File: config.mk
export PLATFORM = asap7
export DESIGN_NAME = alu_share_arbiter
export DESIGN_NICKNAME = d
export VERILOG_FILES = /design/src/rtl/alu_share_arbiter.sv
export SDC_FILE = /design/constraint.sdc
export NUM_CORES = 1
export LEC_CHECK = 0
export BUFFER_PORTS_ARGS = -buffer_cell BUFx2_ASAP7_75t_R
export CAP_MARGIN = 20
export CELL_PAD_IN_SITES_DETAIL_PLACEMENT = 1
export CELL_PAD_IN_SITES_GLOBAL_PLACEMENT = 2
export CORE_AREA = 2 2 20.8 15.4
export CORNER = TC
export CTS_CLUSTER_DIAMETER = 10
export DETAILED_ROUTE_END_ITERATION = 6
export DIE_AREA = 0 0 22.8 17.4
export PLACE_DENSITY_LB_ADDON = 0.1
export SLEW_MARGIN = 20
export SYNTH_ARGS = -nofsm -noshare
export SYNTH_HDL_FRONTEND = slang
export SYNTH_SLANG_ARGS = --single-unit
File: constraint.sdc
# times in ps, capacitances in fF
create_clock -name clk -period 214 [get_ports clk]
set_input_delay 21.4 -clock clk [delete_from_list [all_inputs] [get_ports clk]]
set_output_delay 21.4 -clock clk [all_outputs]
set_load 5 [all_outputs]
File: src/rtl/alu_share_arbiter.sv
// +-----------------------------------------------------------------------------+
// | Module  : alu_share_arbiter                                                 |
// | Brief   : Round-robin sharing of one combinational ALU between two          |
// |           requesters, with a single registered result slot.                 |
// | Revision: 1.0  initial release                                              |
// +-----------------------------------------------------------------------------+
`default_nettype none

module alu_share_arbiter #(
  parameter int XLEN = 32
) (
  input  logic              clk,
  input  logic              reset,
  input  logic [1:0]        req_valid,
  output logic [1:0]        req_ready,
  input  logic [7:0]        req_op,
  input  logic [2*XLEN-1:0] req_a,
  input  logic [2*XLEN-1:0] req_b,
  output logic [3:0]        alu_ctrl,
  output logic [XLEN-1:0]   alu_a,
  output logic [XLEN-1:0]   alu_b,
  input  logic [XLEN-1:0]   alu_result,
  input  logic              alu_zero,
  output logic [1:0]        rsp_valid,
  input  logic [1:0]        rsp_ready,
  output logic [XLEN-1:0]   rsp_result,
  output logic              rsp_zero
);

  localparam logic [0:0] EMPTY = 1'b0;
  localparam logic [0:0] FULL  = 1'b1;

  logic [0:0]      state_q, state_d;
  logic            owner_q, owner_d;
  logic            last_grant_q, last_grant_d;
  logic [XLEN-1:0] result_q, result_d;
  logic            zero_q, zero_d;

  logic            grant_vld;
  logic            grant_idx;
  logic            can_accept;
  logic            handshake;

  // On contention the requester that did not win last time gets the ALU.
  always_comb begin
    grant_vld  = |req_valid;
    grant_idx  = (req_valid == 2'b11) ? ~last_grant_q : req_valid[1];
    can_accept = (state_q == EMPTY) || ((state_q == FULL) && rsp_ready[owner_q]);
    req_ready  = 2'b00;
    if (grant_vld && can_accept && !reset) begin
      req_ready[grant_idx] = 1'b1;
    end
    handshake  = |(req_valid & req_ready);
  end

  always_comb begin
    alu_ctrl = 4'b0000;
    alu_a    = '0;
    alu_b    = '0;
    if (grant_vld) begin
      if (grant_idx) begin
        alu_ctrl = req_op[7:4];
        alu_a    = req_a[2*XLEN-1:XLEN];
        alu_b    = req_b[2*XLEN-1:XLEN];
      end else begin
        alu_ctrl = req_op[3:0];
        alu_a    = req_a[XLEN-1:0];
        alu_b    = req_b[XLEN-1:0];
      end
    end
  end

  always_comb begin
    state_d      = state_q;
    owner_d      = owner_q;
    last_grant_d = last_grant_q;
    result_d     = result_q;
    zero_d       = zero_q;
    if (handshake) begin
      state_d      = FULL;
      owner_d      = grant_idx;
      last_grant_d = grant_idx;
      result_d     = alu_result;
      zero_d       = alu_zero;
    end else if ((state_q == FULL) && rsp_ready[owner_q]) begin
      state_d      = EMPTY;
    end
  end

  always_ff @(posedge clk or posedge reset) begin
    if (reset) begin
      state_q      <= EMPTY;
      owner_q      <= 1'b0;
      last_grant_q <= 1'b1;
      result_q     <= '0;
      zero_q       <= 1'b0;
    end else begin
      state_q      <= state_d;
      owner_q      <= owner_d;
      last_grant_q <= last_grant_d;
      result_q     <= result_d;
      zero_q       <= zero_d;
    end
  end

  assign rsp_valid  = (state_q == FULL) ? (2'b01 << owner_q) : 2'b00;
  assign rsp_result = result_q;
  assign rsp_zero   = zero_q;

endmodule

`default_nettype wire

==> summary.md, run 1 <==
| Metric | Value |
|---|---|
| R2R cell count | `5` |
| Clk sinks | `36` |
| Critical path fanouts, max | `7` |
| Final nets | `960` |
| Setup CP Type | `register to output port` |
| Peak supply drop | `5.255 mV` |
| Mapped Area | `56.02 um^2` |
| Pre-CTS WS | `-14.92 ps` |
| # H-tree levels | `2` |
| Final setup viols | `106` |
| Vias in the first global route | `5964` |
| Critical R2R Launch | `owner_q$_DFFE_PP0P_` |
| Worst slew pin tran | `55.84 ps` |
| Starting Density | `0.2260` |
| GRT Residual Overflow | `0` |
| CTS max path bufs | `2` |
| Hold Crit Depth | `4` |
| Clk_skew | `2.442 ps` |
| Yosys warnings | `1` |
| Fin. Hold Viols | `0` |
| Max-Cap Viols | `0` |
| Crit-path cells | `BUFx6f, OA21x2, BUFx3, AO21x1, BUFx3` |
| Avg Inst Size Synth | `0.1239 um^2` |
| Fill count | `1564` |
| Die area | `396.7 um^2` |
| Hold Crit Class | `primary input to register` |
| Worst path slowest cell | `DFFASRHQNx1` |
| RD Place Congestion | `0.5612` |
| CTS tree | `built` |
| Period minus WS final | `287.1 ps` |
| CTS root buffer | `BUFx4` |
| TritonCTS buffer count | `5` |
| Drt pass-1 iters | `4` |
| M3 WL | `1.106 mm` |
| Worst path max stage delay | `63 ps` |
| Synth unique cells | `24` |
| Worst endpoint data arrival time | `266 ps` |
| Lkg Pwr | `74.09 nW` |
| Antenna-violating nets left | `0` |
| Die W | `22.80 um` |
| Commonest non-fill, non-tap cell in the layout | `BUFx2` |
| Residual DRC | `0` |
| Setup TNS | `-5074 ps` |
| Final critical-path share of the clock period | `1.342` |
| Reg2reg end | `rsp_result[12]$_DFFE_PP0P_` |
| Worst skew pair latency | `55 ps` |
| Via count | `6226` |
| DR WL M4 | `300 um` |
| Failing checks | `setup timing` |
| Drt via density | `7.043` |
| Area added between synthesis and finish | `55.94%` |
| Most frequent CP cell | `BUFx3` |
| Core area | `247.9 um^2` |
| N_diodes | `0` |
| Largest net degree at the start of global routing | `37` |
| Status | `finished with violations` |
| Power Density | `23090 mW/mm^2` |
| Worst-path clk slew | `24 ps` |
| Drt total wl | `2.688 mm` |
| Wl on M2 | `934 um` |
| CP required | `193 ps` |
| Hpwl dp | `2.008 mm` |
| Worst setup margin | `-73.11 ps` |
| DRT iter0 DRCs | `144` |
| HP Start | `alu_result[24]` |
| Number of synthesized register bits | `36` |
| Std cell rows | `49` |
| Fmax | `3483 MHz` |
| Reg2Reg Setup Slack | `-8 ps` |
| Slew headroom | `0.8255` |
| Startpoint types | `register` |
| Chip Height | `17.40 um` |
| First-pass GRT wire length | `3.677 mm` |
| CP delay by family, top | `buffers and inverters` |
| CP Buf/Inv Count | `3` |
| Layout cell share with drive strength beyond 1 | `0.6997` |
| Wire length per cell | `3.041 um` |
| I/O pin cnt | `280` |
| Commonest non-fill, non-tap cells in the layout | `BUFx2, OA211x2, BUFx3` |
| I/O Buffers | `279` |
| GRT Total Usage | `0.07396` |
| Max-slew violations | `0` |
| RSZ-0062 raised after global routing | `true` |
| Crit path capture type | `output port` |
| Seq/Total Area, Yosys | `0.2436` |
| Hold path endpoint | `rsp_result[24]$_DFFE_PP0P_` |
| Synth Instances | `452` |
[power by group]
group / internal (mW) / switching [mW]
combinational: 0.690 / 0.749
clock: 0.0968 / 0.0713
sequential: 0.331 / 0.0792
total: 1.12 / 0.900
[cells in the mapped netlist]
master,number,share of area
BUFx3,5,0.0078
NOR2x2,1,0.0026
DFFASRHQNx1,36,0.24
INVx2,1,0.0010
AOI221x1,33,0.12
AO221x2,1,0.0029
OA211x2,102,0.21
AOI21x1,1,0.0021
BUFx4f,3,0.0062
AO21x2,11,0.020
AND2x4,1,0.0026
NOR2x1,4,0.0062
OA31x2,1,0.0039
AND2x2,35,0.055
AO21x1,60,0.094
AND3x4,1,0.0036
TIEHIx1,1,0.00078
AO211x2,1,0.0042
OA21x2,35,0.064
INVx4,2,0.0031
BUFx6f,6,0.016
INVx1,69,0.054
BUFx12f,6,0.028
BUFx2,36,0.047
[tightest hold or removal path, stage by stage]
cell      delay, ps
BUFx2            15
INVx1             6
OA211x2          22
AOI221x1         15
[metal layers]
layer	up-vias	track usage	part of all wire
M1	2276	-	-
M7	-	0	0
M4	209	0.04535	0.11
M6	0	0	0
M2	3305	0.1353	0.35
M5	0	0.05695	0.13
M3	436	0.1310	0.41
[stage by stage]
stage	instances	total power, mW	area [um^2]	util	hold slack [ps]
2_1_floorplan	487	1.302	57.62	-	51.47
3_3_place_gp	848	1.621	79.50	0.3207	38.02
4_1_cts	864	1.899	83.92	0.3385	4.970
3_5_place_dp	848	1.628	79.50	0.3207	37.64
5_1_grt	884	2.101	87.35	0.3524	4.664
6_report	884	2.017	87.35	0.3524	6.058
[logic make-up (layout without fill, tap and decap cells)]
family	count (synthesis)	count (layout)	synth area share
AO/OA/AOI/OAI	245	246	0.5232
buffers and inverters	128	426	0.1627
flip-flops	36	36	0.2436
other	1	36	0.0007808
AND/OR/NAND/NOR	42	42	0.06976
[area by class of cell]
cell class | count | area, um^2 | share of cell area
multi-input combinational | 288 | 33.49 | 0.3834
tap | 98 | 2.858 | 0.03272
timing repair buffer | 345 | 31.29 | 0.3582
tie | 36 | 1.575 | 0.01803
timing repair inverter | 1 | 0.07290 | 0.0008346
sequential | 36 | 13.65 | 0.1562
clock buffer | 8 | 1.094 | 0.01252
inverter | 72 | 3.324 | 0.03806
[how the worst max path moves through the flow]
| stage | startpoint | to | slack (ps) | depth (start not counted) |
|---|---|---|---|---|
| floorplan | owner_q$_DFFE_PP0P_ | req_ready[0] | -4 | 5 |
| global placement | last_grant_q$_DFFE_PP1P_ | alu_a[11] | -13 | 5 |
| detailed placement | last_grant_q$_DFFE_PP1P_ | alu_a[11] | -15 | 5 |
| CTS | last_grant_q$_DFFE_PP1P_ | alu_a[11] | -75 | 5 |
| global route | last_grant_q$_DFFE_PP1P_ | alu_b[19] | -82 | 5 |
| finish | last_grant_q$_DFFE_PP1P_ | alu_ctrl[1] | -73 | 5 |
[repair_timing]
item,in CTS,in global routing
setup buffers,5,4
resized for setup,114,39
gates cloned,1,16
endpoints found under the setup margin,91,107
hold buffers,2,0
endpoints found under the hold margin,8,0
pin swaps,7,4
[sequential cells by signal (all words and copies together), names as in the netlist]
| signal | flops |
|---|---|
| rsp_result | 32 |
| last_grant_q | 1 |
| owner_q | 1 |
| rsp_zero | 1 |
| state_q | 1 |
(Power assumes the default switching activity.)
==> run 2, diff against run 1 <==
Settings changed: HOLD_SLACK_MARGIN set to 15.0, REMOVE_ABC_BUFFERS set to 1.
==> summary.md, run 2 (same netlist as run 1, synthesis figures left out) <==
| Metric | Value |
|---|---|
| Crit path capture type | `output port` |
| Startpoint types | `register` |
| Total power draw | `1.824 mW` |
| Residual DRC | `0` |
| First-pass GRT wire length | `3.826 mm` |
| Commonest non-fill, non-tap cell in the layout | `BUFx2` |
| Worst path slowest cell | `DFFASRHQNx1` |
| CP required | `193 ps` |
| Antenna-violating nets left | `0` |
| Layout cell share with drive strength beyond 1 | `0.7045` |
| Critical path fanouts, max | `25` |
| Period minus WS final | `291.5 ps` |
| Die area | `396.7 um^2` |
| Hold Crit Class | `primary input to asynchronous set/reset pin` |
| Vias in the first global route | `6191` |
| Lkg Pwr | `67.22 nW` |
| CTS tree | `built` |
| Crit-path cells | `INVx2, BUFx6f, OA211x2, AO21x2, BUFx2` |
| Commonest non-fill, non-tap cells in the layout | `BUFx2, OA211x2, INVx1` |
| Final setup viols | `100` |
| Std cell rows | `49` |
| DR WL M4 | `212 um` |
| Setup CP Type | `register to output port` |
| Worst slew pin tran | `80.41 ps` |
| Peak supply drop | `3.661 mV` |
| Hpwl dp | `2.125 mm` |
| Die W | `22.80 um` |
| Fill count | `1599` |
| Fmax | `3431 MHz` |
| Worst endpoint data arrival time | `270 ps` |
| Fin. Hold Viols | `0` |
| GRT Residual Overflow | `0` |
| Final critical-path share of the clock period | `1.362` |
| CP Buf/Inv Count | `3` |
| Starting Density | `0.2260` |
| Setup TNS | `-5392 ps` |
| Largest register FFs | `32` |
| CTS root buffer | `BUFx4` |
| Worst skew pair latency | `56 ps` |
| Final nets | `976` |
| Drt total wl | `2.681 mm` |
| Max-slew violations | `0` |
| Clk sinks | `36` |
| # H-tree levels | `2` |
| Wire length per cell | `2.979 um` |
| CP delay by family, top | `buffers and inverters` |
| M3 WL | `1.164 mm` |
| Area added between synthesis and finish | `51.02%` |
| DRT iter0 DRCs | `120` |
| I/O pin cnt | `280` |
| Slew headroom | `0.7487` |
| CTS max path bufs | `2` |
| Clk_skew | `2.686 ps` |
| GRT Total Usage | `0.07747` |
| Largest net degree at the start of global routing | `44` |
| Worst path max stage delay | `69 ps` |
| Failing checks | `setup timing` |
| Drt via density | `6.898` |
| Chip Height | `17.40 um` |
| Via count | `6208` |
| Pre-CTS WS | `-8.893 ps` |
| Wl on M2 | `885 um` |
| Status | `finished with violations` |
| N_diodes | `0` |
| RD Place Congestion | `0.5658` |
| TritonCTS buffer count | `5` |
| Worst-path clk slew | `24 ps` |
| Worst setup margin | `-77.45 ps` |
| Power Density | `21570 mW/mm^2` |
| Drt pass-1 iters | `3` |
| Max-Cap Viols | `0` |
| RSZ-0062 raised after global routing | `true` |
| I/O Buffers | `279` |
| Core area | `247.9 um^2` |
[run 2: cell types whose count changed in the layout (fill, tap and decap cells not counted)]
cell,previous run,this run
BUFx10,2,0
BUFx12f,11,4
BUFx2,210,312
BUFx3,84,29
BUFx4f,3,0
BUFx6f,37,18
BUFx8,1,2
INVx2,1,2
INVx4,3,2
NOR2x1,3,4
NOR2x2,2,1
OA21x2,36,35
[run 2: layer usage]
| layer | track usage | vias to the layer above | share of wire |
|---|---|---|---|
| M1 | - | 2306 | - |
| M2 | 0.1353 | 3283 | 0.33 |
| M3 | 0.1458 | 394 | 0.43 |
| M4 | 0.03384 | 225 | 0.079 |
| M5 | 0.07002 | 0 | 0.16 |
| M6 | 0 | 0 | 0 |
| M7 | 0 | - | 0 |
[run 2: report_power, final]
part | switching (mW) | internal [mW] | leakage (nW)
combinational | 0.704 | 0.560 | 59.6
sequential | 0.0785 | 0.330 | 6.51
clock | 0.0767 | 0.0754 | 1.15
[run 2: timing repair]
action | CTS | global route
endpoints found under the setup margin | 99 | 106
cloned | 0 | 2
endpoints found under the hold margin | 70 | 0
hold buffers | 36 | 0
pin swaps | 4 | 5
setup buffers | 7 | 3
gates resized for setup | 16 | 11
[run 2: layout make-up]
type,instances,area (um^2),share of cell area
timing repair buffer,363,28.96,0.3423
sequential,36,13.65,0.1613
inverter,72,3.295,0.03895
clock buffer,7,0.8602,0.01017
tap,98,2.858,0.03378
tie,36,1.575,0.01861
clock inverter,1,0.07290,0.0008618
multi-input combinational,287,33.33,0.3940
[run 2: per-stage QoR]
step / std cells / utilization / cell area, um^2 / hold slack [ps]
finish: 900 / 0.3412 / 84.59 / 16.78
detailed placement: 847 / 0.3194 / 79.18 / 37.85
floorplan: 431 / - / 51.69 / 27.79
CTS: 898 / 0.3390 / 84.04 / 16.11
global route: 900 / 0.3412 / 84.59 / 15.79
global placement: 847 / 0.3194 / 79.18 / 37.16
[run 2: tightest hold or removal path, stage by stage]
cell and delay, ps:
BUFx2 17, BUFx2 21, INVx4 15, BUFx3 29
[run 2: worst paths after layout]
kind,startpoint,end,slack [ps],depth (start not counted)
worst min-delay path,reset,rsp_result[29]$_DFFE_PP0P_,17,4
worst max register to register,owner_q$_DFFE_PP0P_,rsp_result[28]$_DFFE_PP0P_,-15,5
max in group asynchronous,reset,last_grant_q$_DFFE_PP1P_,163,4
worst max-delay path,last_grant_q$_DFFE_PP1P_,alu_a[9],-77,5
worst min register to register,rsp_result[15]$_DFFE_PP0P_,rsp_result[15]$_DFFE_PP0P_,77,2
min in group clk,alu_result[25],rsp_result[25]$_DFFE_PP0P_,22,5
==> run 3, diff against run 2 <==
Settings changed: MAX_ROUTING_LAYER set to M5, TNS_END_PERCENT set to 10.
==> summary.md, run 3 (same netlist as run 1, synthesis figures left out) <==
| Metric | Value |
|---|---|
| # H-tree levels | `2` |
| Worst skew pair latency | `56 ps` |
| Worst slew pin tran | `87.77 ps` |
| Antenna-violating nets left | `0` |
| Worst setup margin | `-76.67 ps` |
| HP Start | `rsp_ready[1]` |
| RSZ-0062 raised after global routing | `true` |
| Reg2Reg Setup Slack | `-4 ps` |
| Hold path endpoint | `state_q$_DFFE_PP0P_` |
| Vias in the first global route | `6177` |
| Worst endpoint data arrival time | `269 ps` |
| DRT iter0 DRCs | `191` |
| Slew headroom | `0.7257` |
| Hold Crit Class | `primary input to register` |
| Power Density | `21590 mW/mm^2` |
| I/O pin cnt | `280` |
| Startpoint types | `register` |
| Hpwl dp | `2.104 mm` |
| First-pass GRT wire length | `3.740 mm` |
| Critical path fanouts, max | `25` |
| Drt total wl | `2.609 mm` |
| Core area | `247.9 um^2` |
| Period minus WS final | `290.7 ps` |
| Final setup viols | `84` |
| Area added between synthesis and finish | `48.99%` |
| Max-slew violations | `0` |
| Drt pass-1 iters | `4` |
| Reg2reg end | `rsp_result[23]$_DFFE_PP0P_` |
| GRT Residual Overflow | `0` |
| CTS max path bufs | `2` |
| RD Place Congestion | `0.6041` |
| Worst-path clk slew | `23 ps` |
| Fin. Hold Viols | `0` |
| Setup CP Type | `register to output port` |
| Final core occ | `0.3366` |
| Clk_skew | `2.384 ps` |
| Std cell rows | `49` |
| Max-Cap Viols | `0` |
| Status | `finished with violations` |
| CTS root buffer | `BUFx4` |
| Final cell count without fillers | `890` |
| N_diodes | `0` |
| Starting Density | `0.2260` |
| Critical R2R Launch | `owner_q$_DFFE_PP0P_` |
| Wire length per cell | `2.931 um` |
| Peak supply drop | `4.336 mV` |
| TritonCTS buffer count | `5` |
| I/O Buffers | `279` |
| Largest net degree at the start of global routing | `44` |
| Commonest non-fill, non-tap cells in the layout | `BUFx2, OA211x2, INVx1` |
| Commonest non-fill, non-tap cell in the layout | `BUFx2` |
| Drt via density | `6.827` |
| Residual DRC | `0` |
| GRT Total Usage | `0.09921` |
| Chip Height | `17.40 um` |
| Die area | `396.7 um^2` |
| Via count | `6076` |
| Lkg Pwr | `65.53 nW` |
| Largest register FFs | `32` |
| Fmax | `3440 MHz` |
| CP Launch Point | `last_grant_q$_DFFE_PP1P_` |
| Inst Count DP | `846` |
| Crit path capture type | `output port` |
| Hold Crit Depth | `3` |
| Placed cell areas | `79.27 um^2` |
| R2R cell count | `4` |
| Layout cell share with drive strength beyond 1 | `0.7008` |
| CP required | `193 ps` |
| Final nets | `966` |
| Finished Cell Area | `83.46 um^2` |
| Clk sinks | `36` |
| Die W | `22.80 um` |
| Final critical-path share of the clock period | `1.358` |
| CTS tree | `built` |
| Failing checks | `setup timing` |
| Setup bufs post-CTS | `0` |
[run 3: changes by cell type in the layout (fill, tap and decap cells not counted)]
| cell | previous run | this run |
|---|---|---|
| BUFx3 | 29 | 20 |
| BUFx6f | 18 | 20 |
| BUFx10 | 0 | 2 |
| BUFx8 | 2 | 1 |
| INVx3 | 2 | 0 |
| INVx2 | 2 | 3 |
| BUFx12f | 4 | 1 |
[run 3: routing by layer]
metal  wire [um]  share of wire  global-route usage
M2           813           0.31              0.1324
M4           233          0.089             0.03595
M5           408           0.16             0.06738
M3          1153           0.44              0.1436
M6             0              0                   -
M7             0              0                   -
[run 3: worst max-delay path by stage]
| stage | endpoint | cells past startpoint |
|---|---|---|
| after floorplan | alu_a[0] | 3 |
| after global placement | alu_a[0] | 6 |
| after detailed placement | alu_a[10] | 5 |
| after CTS | alu_b[7] | 5 |
| after global routing | alu_a[10] | 5 |
| final | alu_a[10] | 5 |
[run 3: where the power goes]
| part | switching (mW) | internal, mW |
|---|---|---|
| Clock | 0.0737 | 0.0968 |
| Combinational | 0.689 | 0.530 |
| Sequential | 0.0811 | 0.331 |
| Total | 0.844 | 0.958 |
[run 3: repair_timing]
action | CTS | global route
cloned | 0 | 0
hold buffers | 36 | 0
endpoints found under the hold margin | 67 | 0
resized for setup | 11 | 1
setup endpoints to repair | 95 | 105
pin swaps | 3 | 4
[run 3: worst max-delay path, stage by stage, from the launching register on]
cell and delay, ps:
DFFASRHQNx1 69, INVx2 18, BUFx6f 27, OA211x2 37, AO21x2 26, BUFx2 27
[run 3: metrics by stage]
step                setup WS [ps]  hold WS [ps]  TNS, ps  power (mW)
finish                     -76.67         16.93    -5062       1.802
floorplan                  -121.2         27.79   -10563       1.199
global placement           -10.77         35.50   -459.5       1.625
global route               -87.75         17.30    -6042       1.884
CTS                        -76.40         15.23    -5171       1.827
detailed placement         -11.25         34.99   -613.1       1.631
[run 3: layout make-up]
| class | instances | area (um^2) |
|---|---|---|
| timing repair buffer | 353 | 27.67 |
| tap | 98 | 2.858 |
| fill | 1591 | 164.4 |
| clock buffer | 8 | 1.094 |
| inverter | 72 | 3.281 |
| multi-input combinational | 287 | 33.33 |
| sequential | 36 | 13.65 |
| tie | 36 | 1.575 |
